### config.mk
export PLATFORM = asap7
export DESIGN_NAME = i2c_reg_slave_flat
export DESIGN_NICKNAME = d
export VERILOG_FILES = /design/src/rtl/i2c_reg_slave_if.sv /design/src/rtl/i2c_reg_slave.sv /design/src/flat_wrapper.sv
export SDC_FILE = /design/constraint.sdc
export NUM_CORES = 1
export LEC_CHECK = 0
export BUFFER_PORTS_ARGS = -buffer_cell BUFx4_ASAP7_75t_R
export CAP_MARGIN = 20
export CORE_ASPECT_RATIO = 0.8
export CORE_MARGIN = 1.5
export CORE_UTILIZATION = 45
export CORNER = BC
export DETAILED_ROUTE_END_ITERATION = 16
export GPL_ROUTABILITY_DRIVEN = 1
export GPL_TIMING_DRIVEN = 0
export PLACE_DENSITY = 0.7
export SLEW_MARGIN = 20
export SYNTH_ARGS = -nofsm -noshare
export SYNTH_HDL_FRONTEND = slang
export SYNTH_SLANG_ARGS = --single-unit
### constraint.sdc
# times in ps, capacitances in fF
create_clock -name clk -period 210 [get_ports clk]
set_input_delay 0 -clock clk [delete_from_list [all_inputs] [get_ports clk]]
set_output_delay 0 -clock clk [all_outputs]
set_load 10 [all_outputs]
### src/rtl/i2c_reg_slave_if.sv
// I2C register-slave bus bundle: pad-side SCL/SDA plus register-bank access.
`timescale 1ns/1ps
interface i2c_reg_slave_if;
  logic       scl_i;
  logic       sda_i;
  logic       sda_oe;
  logic [7:0] reg_addr;
  logic       wr1rd0;
  logic [7:0] reg_wr_data;
  logic       reg_req;
  logic [7:0] reg_rd_data;
  logic       busy;

  modport slave (
    input  scl_i, sda_i, reg_rd_data,
    output sda_oe, reg_addr, wr1rd0,
    output reg_wr_data, reg_req, busy
  );

  modport master (
    output scl_i, sda_i, reg_rd_data,
    input  sda_oe, reg_addr, wr1rd0,
    input  reg_wr_data, reg_req, busy
  );
endinterface

### src/rtl/i2c_reg_slave.sv
// I2C slave front-end: decodes device/pointer/data bytes into
// single-cycle register-bank strobes and serves reads onto SDA.
`timescale 1ns/1ps
module i2c_reg_slave #(
  parameter logic [6:0] I2C_ADDR    = 7'h01,
  parameter int         SYNC_STAGES = 2
) (
  input logic           clk,
  input logic           reset_n,
  i2c_reg_slave_if.slave bus
);

  typedef enum logic [3:0] {
    IDLE,
    DEV_ADDR,
    DEV_ACK,
    REG_ADDR,
    REG_ACK,
    WR_DATA,
    WR_ACK,
    RD_DATA,
    RD_ACK,
    WAIT_STOP
  } state_t;

  logic [SYNC_STAGES-1:0] scl_sync_q;
  logic [SYNC_STAGES-1:0] sda_sync_q;
  logic scl_prev_q, sda_prev_q;
  logic scl_s, sda_s;
  logic scl_rise, scl_fall;
  logic start_det, stop_det;

  state_t     state_q, state_d;
  logic [3:0] cnt_q, cnt_d;
  logic [7:0] shreg_q, shreg_d;
  logic       phase_q, phase_d;
  logic       rw_q, rw_d;
  logic       sda_oe_q, sda_oe_d;
  logic       busy_q, busy_d;
  logic       req_q, req_d;
  logic       wr_q, wr_d;
  logic [7:0] wdata_q, wdata_d;
  logic [7:0] addr_q, addr_d;
  logic       cap_q, cap_d;
  logic       inc_q, inc_d;
  logic       addr_inc;
  logic [7:0] rx_byte;

  assign scl_s = scl_sync_q[SYNC_STAGES-1];
  assign sda_s = sda_sync_q[SYNC_STAGES-1];

  assign scl_rise  = scl_s & ~scl_prev_q;
  assign scl_fall  = ~scl_s & scl_prev_q;
  assign start_det = scl_s & scl_prev_q & sda_prev_q & ~sda_s;
  assign stop_det  = scl_s & scl_prev_q & ~sda_prev_q & sda_s;

  assign rx_byte = {shreg_q[6:0], sda_s};

  // read data lands one clk after the strobe; pointer bumps one clk later
  assign cap_d    = req_q & ~wr_q;
  assign inc_d    = cap_q;
  assign addr_inc = (req_q & wr_q) | inc_q;

  always_comb begin
    state_d  = state_q;
    cnt_d    = cnt_q;
    shreg_d  = cap_q ? bus.reg_rd_data : shreg_q;
    phase_d  = phase_q;
    rw_d     = rw_q;
    sda_oe_d = sda_oe_q;
    busy_d   = busy_q;
    req_d    = 1'b0;
    wr_d     = wr_q;
    wdata_d  = wdata_q;
    addr_d   = addr_q + {7'd0, addr_inc};
    if (start_det) begin
      state_d  = DEV_ADDR;
      cnt_d    = 4'd0;
      phase_d  = 1'b0;
      sda_oe_d = 1'b0;
      busy_d   = 1'b1;
    end else if (stop_det) begin
      state_d  = IDLE;
      phase_d  = 1'b0;
      sda_oe_d = 1'b0;
      busy_d   = 1'b0;
    end else begin
      unique case (state_q)
        IDLE, WAIT_STOP: begin
        end
        DEV_ADDR, REG_ADDR, WR_DATA: begin
          if (scl_rise) begin
            shreg_d = rx_byte;
            cnt_d   = cnt_q + 4'd1;
            if (cnt_q == 4'd7) begin
              cnt_d   = 4'd0;
              phase_d = 1'b0;
              if (state_q == DEV_ADDR) begin
                if (rx_byte[7:1] == I2C_ADDR) begin
                  state_d = DEV_ACK;
                  rw_d    = rx_byte[0];
                end else begin
                  state_d = WAIT_STOP;
                  busy_d  = 1'b0;
                end
              end else if (state_q == REG_ADDR) begin
                addr_d  = rx_byte;
                state_d = REG_ACK;
              end else begin
                req_d   = 1'b1;
                wr_d    = 1'b1;
                wdata_d = rx_byte;
                state_d = WR_ACK;
              end
            end
          end
        end
        DEV_ACK, REG_ACK, WR_ACK: begin
          if (scl_rise && phase_q && rw_q &&
              state_q == DEV_ACK) begin
            req_d = 1'b1;
            wr_d  = 1'b0;
          end
          if (scl_fall) begin
            if (!phase_q) begin
              sda_oe_d = 1'b1;
              phase_d  = 1'b1;
            end else begin
              phase_d  = 1'b0;
              cnt_d    = 4'd0;
              sda_oe_d = 1'b0;
              if (state_q == DEV_ACK && rw_q) begin
                state_d  = RD_DATA;
                sda_oe_d = ~shreg_q[7];
              end else if (state_q == DEV_ACK) begin
                state_d = REG_ADDR;
              end else begin
                state_d = WR_DATA;
              end
            end
          end
        end
        RD_DATA: begin
          if (scl_rise) cnt_d = cnt_q + 4'd1;
          if (scl_fall) begin
            if (cnt_q == 4'd8) begin
              sda_oe_d = 1'b0;
              phase_d  = 1'b0;
              state_d  = RD_ACK;
            end else begin
              sda_oe_d = ~shreg_q[6];
              shreg_d  = {shreg_q[6:0], 1'b0};
            end
          end
        end
        RD_ACK: begin
          if (scl_rise && !phase_q) begin
            if (!sda_s) begin
              req_d   = 1'b1;
              wr_d    = 1'b0;
              phase_d = 1'b1;
            end else begin
              state_d = WAIT_STOP;
            end
          end
          if (scl_fall && phase_q) begin
            state_d  = RD_DATA;
            cnt_d    = 4'd0;
            phase_d  = 1'b0;
            sda_oe_d = ~shreg_q[7];
          end
        end
        default: state_d = IDLE;
      endcase
    end
  end

  always_ff @(posedge clk or negedge reset_n) begin
    if (!reset_n) begin
      scl_sync_q <= '1;
      sda_sync_q <= '1;
      scl_prev_q <= 1'b1;
      sda_prev_q <= 1'b1;
      state_q    <= IDLE;
      cnt_q      <= 4'd0;
      shreg_q    <= 8'd0;
      phase_q    <= 1'b0;
      rw_q       <= 1'b0;
      sda_oe_q   <= 1'b0;
      busy_q     <= 1'b0;
      req_q      <= 1'b0;
      wr_q       <= 1'b0;
      wdata_q    <= 8'd0;
      addr_q     <= 8'd0;
      cap_q      <= 1'b0;
      inc_q      <= 1'b0;
    end else begin
      scl_sync_q <= {scl_sync_q[SYNC_STAGES-2:0], bus.scl_i};
      sda_sync_q <= {sda_sync_q[SYNC_STAGES-2:0], bus.sda_i};
      scl_prev_q <= scl_s;
      sda_prev_q <= sda_s;
      state_q    <= state_d;
      cnt_q      <= cnt_d;
      shreg_q    <= shreg_d;
      phase_q    <= phase_d;
      rw_q       <= rw_d;
      sda_oe_q   <= sda_oe_d;
      busy_q     <= busy_d;
      req_q      <= req_d;
      wr_q       <= wr_d;
      wdata_q    <= wdata_d;
      addr_q     <= addr_d;
      cap_q      <= cap_d;
      inc_q      <= inc_d;
    end
  end

  assign bus.sda_oe      = sda_oe_q;
  assign bus.reg_addr    = addr_q;
  assign bus.wr1rd0      = wr_q;
  assign bus.reg_wr_data = wdata_q;
  assign bus.reg_req     = req_q;
  assign bus.busy        = busy_q;

endmodule
### src/flat_wrapper.sv
// flat-port wrapper written by rule: the top's interface ports become plain ports
module i2c_reg_slave_flat 
#(
  parameter logic [6:0] I2C_ADDR    = 7'h01,
  parameter int         SYNC_STAGES = 2
)
  (clk, reset_n, bus_scl_i, bus_sda_i, bus_reg_rd_data, bus_sda_oe, bus_reg_addr, bus_wr1rd0, bus_reg_wr_data, bus_reg_req, bus_busy);
  i2c_reg_slave_if bus_i ();
  input logic clk;
  input logic reset_n;
  input wire logic [$bits(bus_i.scl_i)-1:0] bus_scl_i;
  input wire logic [$bits(bus_i.sda_i)-1:0] bus_sda_i;
  input wire logic [$bits(bus_i.reg_rd_data)-1:0] bus_reg_rd_data;
  output wire logic [$bits(bus_i.sda_oe)-1:0] bus_sda_oe;
  output wire logic [$bits(bus_i.reg_addr)-1:0] bus_reg_addr;
  output wire logic [$bits(bus_i.wr1rd0)-1:0] bus_wr1rd0;
  output wire logic [$bits(bus_i.reg_wr_data)-1:0] bus_reg_wr_data;
  output wire logic [$bits(bus_i.reg_req)-1:0] bus_reg_req;
  output wire logic [$bits(bus_i.busy)-1:0] bus_busy;
  assign bus_i.scl_i = bus_scl_i;
  assign bus_i.sda_i = bus_sda_i;
  assign bus_i.reg_rd_data = bus_reg_rd_data;
  assign bus_sda_oe = bus_i.sda_oe;
  assign bus_reg_addr = bus_i.reg_addr;
  assign bus_wr1rd0 = bus_i.wr1rd0;
  assign bus_reg_wr_data = bus_i.reg_wr_data;
  assign bus_reg_req = bus_i.reg_req;
  assign bus_busy = bus_i.busy;
  i2c_reg_slave #(.I2C_ADDR(I2C_ADDR), .SYNC_STAGES(SYNC_STAGES)) u_core (.clk(clk), .reset_n(reset_n), .bus(bus_i));
endmodule
==> summary.txt, run 1 <==
Floorplan
  • Initial Util: 46.5%
  • Die area: 153 µm²
  • Die Ht: 11.4 µm
  • Placeable Area: 84.4 µm²
  • Ports: 32
  • Row count: 30
  • Die W: 13.4 µm

Clocking
  • Total CTS buffers: 5
  • Clk sinks: 46
  • Clock transition at path regs: 30 ps
  • Root Buffer: BUFx2
  • CTS Buffer Depth: 2
  • H-tree Lvls: 2
  • Clock insertion delay at the later pin of the skew report: 41 ps
  • TritonCTS clock tree: built

Layout
  • Multi-input gate area: 18.9 µm²
  • Register area: 17.4 µm²
  • Share of layout cells above drive strength 1: 39.6%
  • Non-filler cells, final: 474
  • Layout area overhead: 29.3%
  • Design Area, Final: 50.8 µm²
  • Final core utilization: 60.2%
  • Commonest non-fill, non-tap cells in the layout: DFFASRHQNx1 (46), TIEHIx1 (46), INVx1 (39)
  • Diode count: 0
  • Layout Nets: 426
  • Fill cell count: 472

Place
  • Placed insts: 420
  • I/O Buffers: 31
  • Gpl congestion: 0.558
  • Placed cell area: 46.2 µm²
  • Post-detail-place hpwl: 604 µm

Critical path
  • WS Path Type: reg2reg
  • Max stage delay on crit path: 47 ps
  • Critical path's top delay family: compound AO/OA/AOI/OAI gates
  • Slowest CP cell: DFFASRHQNx1
  • Crit path buffers/inverters: 1
  • Worst r2r src: u_core.state_q[2]
  • Crit path cell chain: BUFx6f -> AND3x4 -> AND2x4 -> AO221x1 -> AO221x2 -> OR4x1 -> OA211x2
  • Max FO, Critical Path: 5
  • Required @ worst endpoint: 247 ps
  • Crit path DAT: 250 ps
  • Crit path from: u_core.state_q[2]
  • CP Capture Type: flop
  • CP startpoint kind: flop

Flow run
  • Max-cap violations: 0

Route
  • DRT M2 WL: 341 µm
  • DR vias/cell: 6.54
  • DRC viols: 0
  • First-pass DRT Iterations: 4
  • DR WL/cell: 1.77 µm
  • M4 wire len: 95 µm
  • Routed vias: 3100
  • Antenna Nets Post-Route: 0
  • First DRT Iteration DRCs: 98
  • M3 routed WL: 382 µm
  • Drt total wl: 837 µm

STA
  • Worst rel slew slack: 50.4%
  • Final hold vios: 0
  • Worst setup margin: -2.79 ps
  • Skew final: 4.13 ps
  • FMAX: 4700 MHz
  • Post-layout min period: 213 ps
  • Final Setup Violations: 2
  • Max Slew Vio Count: 0
  • Worst-margin pin slew: 159 ps
  • Fin crit share: 101%
  • RSZ-0062 raised after global routing: true
  • Final hold slack: 6.51 ps

Power and ir drop
  • Max VDD drop: 6980 µV
  • Pwr/cell area: 18900 nW/µm²
  • LEAKAGE: 29.6 nW
  • Total Power: 0.000962 W

Yosys
  • Sequential fraction of the synthesis area: 44.4%
  • Synth area leaders: DFFASRHQNx1 (44%), NAND2x1 (5.6%), AO21x1 (4.7%)
  • Cell count after synthesis: 284
  • Synth Cell Area: 39.3 µm²
  • Ys Warns: 1
  • #FFs+latches synth: 46
  • Avg Inst Size Synth: 0.138 µm²
  • Post-synth ARST share: 100%
  • Yosys top cell area share: 44.4%
  • Cell taking the most area after synthesis: DFFASRHQNx1
  • Synth unique cells: 39
  • Post-synth top flop: DFFASRHQNx1

Min path
  • Worst hold path type: in2reg
  • Hold path startpoint: bus_reg_rd_data[3]

GRT
  • Global-route usage over all layers: 6.75%
  • First-pass GRT wire length: 1340 µm
  • GRT Residual Overflow: 0
  • Largest net degree at the start of global routing: 46
  • Vias in the first global route: 2759

Status
  • Failing checks: setup timing
  • Status: finished with violations
worst min-delay path, stage by stage:
cell	delay, ps
BUFx2	10
BUFx4	17
OA211x2	21
AO21x1	13
metrics by stage:
| step | setup WS, ps | setup TNS, ps |
|---|---|---|
| after floorplan | 7.14 | 0 |
| after global placement | -6.59 | -37.9 |
| after detailed placement | -7.08 | -47.9 |
| after CTS | -0.942 | -1.64 |
| after global routing | -6.27 | -15.7 |
| final | -2.79 | -3.81 |
per-layer routing:
metal	vias up	share of wire [%]	global-route usage, %
M1	1173	-	-
M2	1695	41	17.2
M3	206	46	12.5
M4	26	11	1.71
M5	0	2.2	1.49
M6	0	0	0
M7	-	0	0
registers in the layout, indices dropped and copies added, names as in the netlist, 2 cells and up:
signal                  cells
u_core.cnt_q                4
u_core.bus.reg_wr_data      8
u_core.state_q              4
u_core.shreg_q              8
u_core.scl_sync_q           2
u_core.sda_sync_q           2
u_core.bus.reg_addr         8
synthesized netlist by cell type (3+ instances only):
cell type and count:
AND4x1 3, AND2x2 19, INVx1 39, XNOR2x2 4, AND3x1 11, NAND2x1 25, NOR2x1 13, OR3x1 15
OAI22x1 3, AO221x1 3, OA21x2 18, BUFx6f 7, AO32x1 8, OR2x2 5, OR4x1 4, AO21x1 21
DFFASRHQNx1 46, OA211x2 6, OAI21x1 9, BUFx2 4
kinds of logic after synthesis:
logic type             share of synthesized area, %
buffers and inverters                          8.46
other                                         0.111
AO/OA/AOI/OAI                                  20.3
flip-flops                                     44.4
XOR/XNOR                                       2.49
AND/OR/NAND/NOR                                24.2
report_power, final:
| part | internal [W] | total [W] | switching (W) |
|---|---|---|---|
| clock network | 0.0000446 | 0.000147 | 0.000103 |
| registers | 0.000297 | 0.000363 | 0.0000651 |
| logic | 0.000234 | 0.000453 | 0.000218 |
| total | 0.000576 | 0.000962 | 0.000386 |
timing repair:
| item | 4_1_cts | 5_1_grt |
|---|---|---|
| resized for setup | 3 | 5 |
| setup buffers | 5 | 16 |
| hold buffers | 26 | 1 |
| pin swaps | 5 | 7 |
| setup endpoints to repair | 17 | 16 |
| gates cloned | 0 | 0 |
| endpoints found under the hold margin | 56 | 1 |
path summary, 6_finish.rpt:
check / endpoint / slack (ps) / depth (start not counted)
max: u_core.phase_q / -3 / 7
max reg2reg: u_core.phase_q / -3 / 7
max in group asynchronous: u_core.scl_sync_q[0] / 105 / 6
min in group asynchronous: u_core.scl_prev_q / 11 / 6
min: u_core.shreg_q[3] / 7 / 4
min reg2reg: u_core.sda_sync_q[1] / 32 / 1
final cells by class:
type,count,share of cell area (%)
Multi-Input combinational cell,183,37.2
Sequential cell,46,34.3
Timing Repair Buffer,79,13.7
Tie cell,46,3.96
Inverter,42,3.79
Tap cell,60,3.44
Buffer,11,2.53
Clock buffer,7,1.00
Power figures use the tool's default switching activity.
==> run 2: changes to the inputs <==
--- a/config.mk
+++ b/config.mk
@@ -7,14 +7,15 @@
 export LEC_CHECK = 0
 export BUFFER_PORTS_ARGS = -buffer_cell BUFx4_ASAP7_75t_R
 export CAP_MARGIN = 20
+export CELL_PAD_IN_SITES_DETAIL_PLACEMENT = 0
+export CELL_PAD_IN_SITES_GLOBAL_PLACEMENT = 1
 export CORE_ASPECT_RATIO = 0.8
 export CORE_MARGIN = 1.5
-export CORE_UTILIZATION = 45
+export CORE_UTILIZATION = 40
 export CORNER = BC
 export DETAILED_ROUTE_END_ITERATION = 16
 export GPL_ROUTABILITY_DRIVEN = 1
-export GPL_TIMING_DRIVEN = 0
-export PLACE_DENSITY = 0.7
+export PLACE_DENSITY = 0.75
 export SLEW_MARGIN = 20
 export SYNTH_ARGS = -nofsm -noshare
 export SYNTH_HDL_FRONTEND = slang
==> summary.txt, run 2 (same netlist as run 1, synthesis figures left out) <==
Status
  • Status: finished, final reports clean

GRT
  • First-pass GRT wire length: 1360 µm (+2.1%)
  • GRT Residual Overflow: 0 (unchanged)
  • Vias in the first global route: 2763 (+0.14%)
  • Global-route usage over all layers: 6.33% (-0.41 points)
  • Largest net degree at the start of global routing: 42 (-8.7%)

Floorplan
  • Row count: 32 (+6.7%)
  • Initial Util: 41.3% (-5.3 points)
  • Ports: 32 (unchanged)
  • Die area: 167 µm² (+9.4%)
  • Die W: 14.1 µm (+4.7%)
  • Placeable Area: 95.2 µm² (+13%)
  • Die Ht: 11.9 µm (+4.5%)

Route
  • M3 routed WL: 388 µm (+1.6%)
  • DR vias/cell: 6.40 (-2.2%)
  • First-pass DRT Iterations: 4 (unchanged)
  • Drt total wl: 874 µm (+4.4%)
  • DR WL/cell: 1.79 µm (+1.4%)
  • M4 wire len: 95 µm (unchanged)
  • DRT M2 WL: 375 µm (+10%)
  • Routed vias: 3122 (+0.71%)
  • First DRT Iteration DRCs: 92 (-6.1%)
  • Antenna Nets Post-Route: 0 (unchanged)
  • Top sig layer: M5
  • DRC viols: 0 (unchanged)

Power and ir drop
  • Reg power frac: 34.3% (-3.4 points)
  • Sw Share: 38.9% (-1.2 points)
  • Pwr/cell area: 19600 nW/µm² (+3.5%)
  • Clock Power Share: 17.7% (+2.4 points)
  • Combinational Power Share: 47.9% (+0.9 points)
  • Switching power: 0.000392 W (+1.5%)
  • Max VDD drop: 6980 µV (about the same)
  • LEAKAGE: 30.1 nW (+1.6%)
  • Total Power: 0.00101 W (+4.7%)
  • P_int: 0.000616 W (+6.8%)

Place
  • Placed insts: 448 (+6.7%)
  • Post-detail-place hpwl: 646 µm (+7.0%)
  • Gpl congestion: 0.578 (+3.5%)
  • I/O Buffers: 31 (unchanged)

Critical path
  • Crit path DAT: 247 ps (-3 ps)
  • CP Capture Type: flop
  • Worst r2r src: u_core.state_q[1]
  • WS Path Type: reg2reg
  • Crit path from: u_core.state_q[1]
  • Required @ worst endpoint: 248 ps (about the same)
  • Max FO, Critical Path: 5 (unchanged)
  • CP startpoint kind: flop

Flow run
  • Max-cap violations: 0 (unchanged)

STA
  • Post-layout min period: 209 ps (-3.67 ps)
  • Worst rel slew slack: 52.7% (+2.4 points)
  • Final Setup Violations: 0 (-2)
  • Worst-margin pin slew: 151 ps (-7.58 ps)
  • Max Slew Vio Count: 0 (unchanged)
  • RSZ-0062 raised after global routing: true
  • FMAX: 4780 MHz (+1.8%)
  • Final hold vios: 0 (unchanged)
  • Skew final: 3.18 ps (-0.953 ps)
  • Fin Setup TNS: 0 ps (+3.81 ps)
  • Fin crit share: 99.6% (-1.7 points)

Layout
  • Fill cell count: 551 (+17%)
  • Layout area overhead: 30.8%
  • Commonest non-fill, non-tap cells in the layout: DFFASRHQNx1 (46), TIEHIx1 (46), INVx1 (39)
  • Diode count: 0 (unchanged)
  • Layout Nets: 435 (+2.1%)
  • Non-filler cells, final: 488 (+3.0%)
  • Share of layout cells above drive strength 1: 40.1% (+0.48 points)

Min path
  • Hold path startpoint: bus_reg_rd_data[3]
  • Worst hold path type: in2reg

Clocking
  • Clock transition at path regs: 21 ps (-9 ps)
  • CTS Buffer Depth: 2 (unchanged)
  • Clock insertion delay at the later pin of the skew report: 43 ps (+2 ps)
  • Clk sinks: 46 (unchanged)
  • Root Buffer: BUFx4
  • TritonCTS clock tree: built
  • H-tree Lvls: 2 (unchanged)
  • Total CTS buffers: 5 (unchanged)
==> run 2: cell count changes in the layout (fill, tap and decap cells not counted), sizes merged <==
| cell | previous run | this run |
|---|---|---|
| BUF | 97 | 105 |
| INV | 42 | 43 |
| OR3 | 16 | 17 |
==> run 2: cell type report <==
class	count	area (µm²)	share of cell area (%)
clock buffers	7	0.656	1.28
clock inverters	1	0.0729	0.142
inverters	42	1.92	3.75
multi-input cells	184	18.6	36.2
flip-flops and latches	46	17.4	33.9
well taps	64	1.87	3.63
tie cells	46	2.01	3.92
repair buffers	98	8.82	17.2
==> run 2: power by group through the flow <==
stage	registers [W]	logic (W)	clock network (W)
2_1_floorplan	0.000362	0.000334	0
3_3_place_gp	0.000353	0.000458	0
3_5_place_dp	0.000354	0.000458	0
4_1_cts	0.000346	0.000470	0.000183
5_1_grt	0.000350	0.000501	0.000191
6_report	0.000346	0.000483	0.000179
==> run 2: what timing repair did <==
action,CTS,global route
resized for setup,0,1
cloned,0,1
setup buffers,2,3
endpoints found under the setup margin,1,6
hold endpoints to repair,56,0
hold buffers,26,0
pin swaps,1,4
==> run 2: critical path, stage by stage, from the launching register on <==
cell	delay, ps
DFFASRHQNx1	60
AND3x2	24
AND2x4	14
AO221x1	20
AO221x2	32
OR4x1	27
OA211x2	26
==> run 2: metal layers <==
metal | track usage (%) | vias to the layer above
M1 | - | 1193
M2 | 16.2 | 1709
M3 | 11.6 | 196
M4 | 2.08 | 24
M5 | 1.09 | 0
M6 | 0 | 0
M7 | 0 | -
==> run 2: path summary, 6_finish.rpt <==
check / end / slack [ps] / cells after the start
max in group asynchronous: u_core.scl_prev_q / 130 / 5
min: u_core.shreg_q[3] / 5 / 4
min reg2reg: u_core.sda_sync_q[1] / 31 / 1
max reg2reg: u_core.phase_q / 0.9 / 6
min in group asynchronous: u_core.scl_sync_q[1] / 6 / 5
max: u_core.phase_q / 0.9 / 6
==> run 2: per-stage QoR <==
step / hold slack (ps) / setup WS (ps) / util [%] / area (µm²)
2_1_floorplan: -25.8 / 7.14 / - / 41.3
3_3_place_gp: 6.28 / 3.93 / 50.7 / 48.2
3_5_place_dp: 6.31 / 1.70 / 50.7 / 48.2
4_1_cts: 3.95 / 2.91 / 53.6 / 51.0
5_1_grt: 3.74 / -0.0226 / 54.0 / 51.4
6_report: 4.53 / 0.884 / 54.0 / 51.4
==> run 3: changes to the inputs <==
--- a/config.mk
+++ b/config.mk
@@ -7,15 +7,12 @@
 export LEC_CHECK = 0
 export BUFFER_PORTS_ARGS = -buffer_cell BUFx4_ASAP7_75t_R
 export CAP_MARGIN = 20
-export CELL_PAD_IN_SITES_DETAIL_PLACEMENT = 0
-export CELL_PAD_IN_SITES_GLOBAL_PLACEMENT = 1
 export CORE_ASPECT_RATIO = 0.8
 export CORE_MARGIN = 1.5
 export CORE_UTILIZATION = 40
 export CORNER = BC
 export DETAILED_ROUTE_END_ITERATION = 16
 export GPL_ROUTABILITY_DRIVEN = 1
-export PLACE_DENSITY = 0.75
 export SLEW_MARGIN = 20
 export SYNTH_ARGS = -nofsm -noshare
 export SYNTH_HDL_FRONTEND = slang
==> summary.txt, run 3 (same netlist as run 1, synthesis figures left out) <==
Status
  • Status: finished, final reports clean

Route
  • Routed vias: 3110 (-0.38%)
  • DR vias/cell: 6.39 (-0.18%)
  • First-pass DRT Iterations: 4 (unchanged)
  • DR WL/cell: 1.80 µm (+0.55%)
  • Antenna Nets Post-Route: 0 (unchanged)
  • DRT M2 WL: 385 µm (+2.7%)
  • M3 routed WL: 393 µm (+1.3%)
  • First DRT Iteration DRCs: 84 (-8.7%)
  • M4 wire len: 82 µm (-14%)
  • Drt total wl: 877 µm (+0.34%)
  • DRC viols: 0 (unchanged)

Critical path
  • WS Path Type: reg2reg
  • CP startpoint kind: flop
  • R2R Path End: u_core.phase_q
  • WP depth: 7 (+1)
  • CP Capture Type: flop
  • Crit path from: u_core.state_q[1]
  • Critical path's top delay family: simple AND/OR/NAND/NOR gates
  • FF-to-FF setup slack: 1 ps (about the same)
  • Crit path buffers/inverters: 1 (+1)
  • Worst r2r src: u_core.state_q[1]
  • Crit path cell chain: BUFx3 -> NOR2x2 -> AND3x4 -> AND2x4 -> AO221x2 -> OR4x1 -> OA211x2
  • Required @ worst endpoint: 248 ps (about the same)
  • Reg2reg path depth: 7 (+1)
  • Slowest CP cell: DFFASRHQNx1
  • Max FO, Critical Path: 5 (unchanged)
  • Crit path DAT: 247 ps (about the same)
  • Max stage delay on crit path: 52 ps (-9 ps)

Min path
  • WHS Path Cells: 4 (unchanged)
  • Worst hold path type: in2reg
  • Hold EP: u_core.shreg_q[3]
  • Hold path startpoint: bus_reg_rd_data[3]

Layout
  • Layout Nets: 434 (-0.23%)
  • Share of layout cells above drive strength 1: 40.7% (+0.57 points)
  • Multi-input gate area: 18.7 µm² (+0.71%)
  • Non-filler cells, final: 487 (-0.20%)
  • Commonest non-fill, non-tap cells in the layout: DFFASRHQNx1 (46), TIEHIx1 (46), BUFx3 (41)
  • Fill cell count: 535 (-2.9%)
  • Diode count: 0 (unchanged)
  • Register area: 17.4 µm² (unchanged)
  • Design Area, Final: 51.6 µm² (+0.37%)
  • Layout area overhead: 31.2%

GRT
  • Vias in the first global route: 2778 (+0.54%)
  • Largest net degree at the start of global routing: 47 (+12%)
  • First-pass GRT wire length: 1410 µm (+3.4%)
  • GRT Residual Overflow: 0 (unchanged)
  • Global-route usage over all layers: 6.56% (+0.23 points)

Power and ir drop
  • Clock Power Share: 17.7% (about the same)
  • Pwr/cell area: 19600 nW/µm² (about the same)
  • Switching power: 0.000395 W (+0.81%)
  • LEAKAGE: 30.7 nW (+2.0%)
  • Combinational Power Share: 48.2% (+0.3 points)
  • Max VDD drop: 6760 µV (-3.1%)
  • Reg power frac: 34.2% (about the same)
  • P_int: 0.000616 W (+0.13%)
  • Sw Share: 39.0% (+0.16 points)

Place
  • I/O Buffers: 31 (unchanged)
  • Post-detail-place hpwl: 670 µm (+3.7%)
  • Placed insts: 445 (-0.67%)
  • Gpl congestion: 0.569 (-1.5%)
  • Placed cell area: 47.9 µm² (-0.67%)
  • Pre-CTS setup slack: -1.35 ps (-3.05 ps)

Clocking
  • Total CTS buffers: 5 (unchanged)
  • Clk sinks: 46 (unchanged)
  • CTS Buffer Depth: 2 (unchanged)
  • H-tree Lvls: 2 (unchanged)
  • Root Buffer: BUFx4
  • Clock transition at path regs: 19 ps (-2 ps)
  • TritonCTS clock tree: built
  • Clock insertion delay at the later pin of the skew report: 43 ps (about the same)

STA
  • FMAX: 4780 MHz (about the same)
  • Skew final: 2.62 ps (-0.558 ps)
  • Fin crit share: 99.5% (about the same)
  • Worst-margin pin slew: 163 ps (+11.8 ps)
  • Worst setup margin: 1.01 ps (+0.123 ps)
  • Final hold vios: 0 (unchanged)
  • Worst rel slew slack: 49.1% (-3.7 points)
  • Post-layout min period: 209 ps (-0.123 ps)
  • RSZ-0062 raised after global routing: true
  • Max Slew Vio Count: 0 (unchanged)
  • Final Setup Violations: 0 (unchanged)

Floorplan
  • Ports: 32 (unchanged)
  • Row count: 32 (unchanged)
  • Initial Util: 41.3% (unchanged)
  • Die W: 14.1 µm (unchanged)
  • Die area: 167 µm² (unchanged)
  • Placeable Area: 95.2 µm² (unchanged)
  • Die Ht: 11.9 µm (unchanged)

Flow run
  • Max-cap violations: 0 (unchanged)
-- run 3: worst max path at each step --
| stage | endpoint | slack (ps) |
|---|---|---|
| floorplan | u_core.bus.reg_addr[0] | 7 |
| detailed placement | u_core.bus.reg_addr[0] | -1 |
| finish | u_core.phase_q | 1 |
| global route | u_core.phase_q | -3 |
| global placement | u_core.bus.reg_addr[0] | 2 |
| CTS | u_core.state_q[2] | 0.7 |
-- run 3: worst register-to-register path: stages (launching register included) --
cell,delay (ps)
DFFASRHQNx1,52
BUFx3,19
NOR2x2,8
AND3x4,21
AND2x4,16
AO221x2,33
OR4x1,28
OA211x2,28
-- run 3: what timing repair did --
action	4_1_cts	5_1_grt
hold endpoints to repair	56	0
hold buffers	23	0
endpoints found under the setup margin	1	6
resized for setup	0	4
pin swaps	1	10
setup buffers	3	8
-- run 3: layout make-up --
type                            count  area share (%)
Clock inverter                      1           0.141
Sequential cell                    46            33.8
Inverter                           42            3.76
Multi-Input combinational cell    183            36.3
Tap cell                           64            3.62
Tie cell                           46            3.90
Clock buffer                        7            1.27
Timing Repair Buffer               98            17.2
-- run 3: layer usage --
metal	up-vias	share of wire, %	GRT usage, %
M1	1190	-	-
M3	184	45	11.8
M5	0	1.8	1.12
M7	-	0	0
M6	0	0	0
M2	1707	44	17.1
M4	29	9.4	2.05
-- run 3: stage by stage --
stage	power [W]	util, %	TNS [ps]	hold WS [ps]
after global routing	0.00105	54.2	-2.92	4.29
final	0.00101	54.2	0	5.95
after floorplan	0.000696	-	0	-25.8
after CTS	0.000992	53.2	0	4.73
after global placement	0.000805	50.3	0	6.27
after detailed placement	0.000806	50.3	-1.35	6.30
-- run 3: power by group through the flow --
stage	combinational, W	sequential, W	clock (W)
floorplan	0.000334	0.000362	0
global route	0.000507	0.000349	0.000190
detailed placement	0.000452	0.000354	0
global placement	0.000451	0.000353	0
finish	0.000487	0.000345	0.000179
CTS	0.000464	0.000346	0.000182
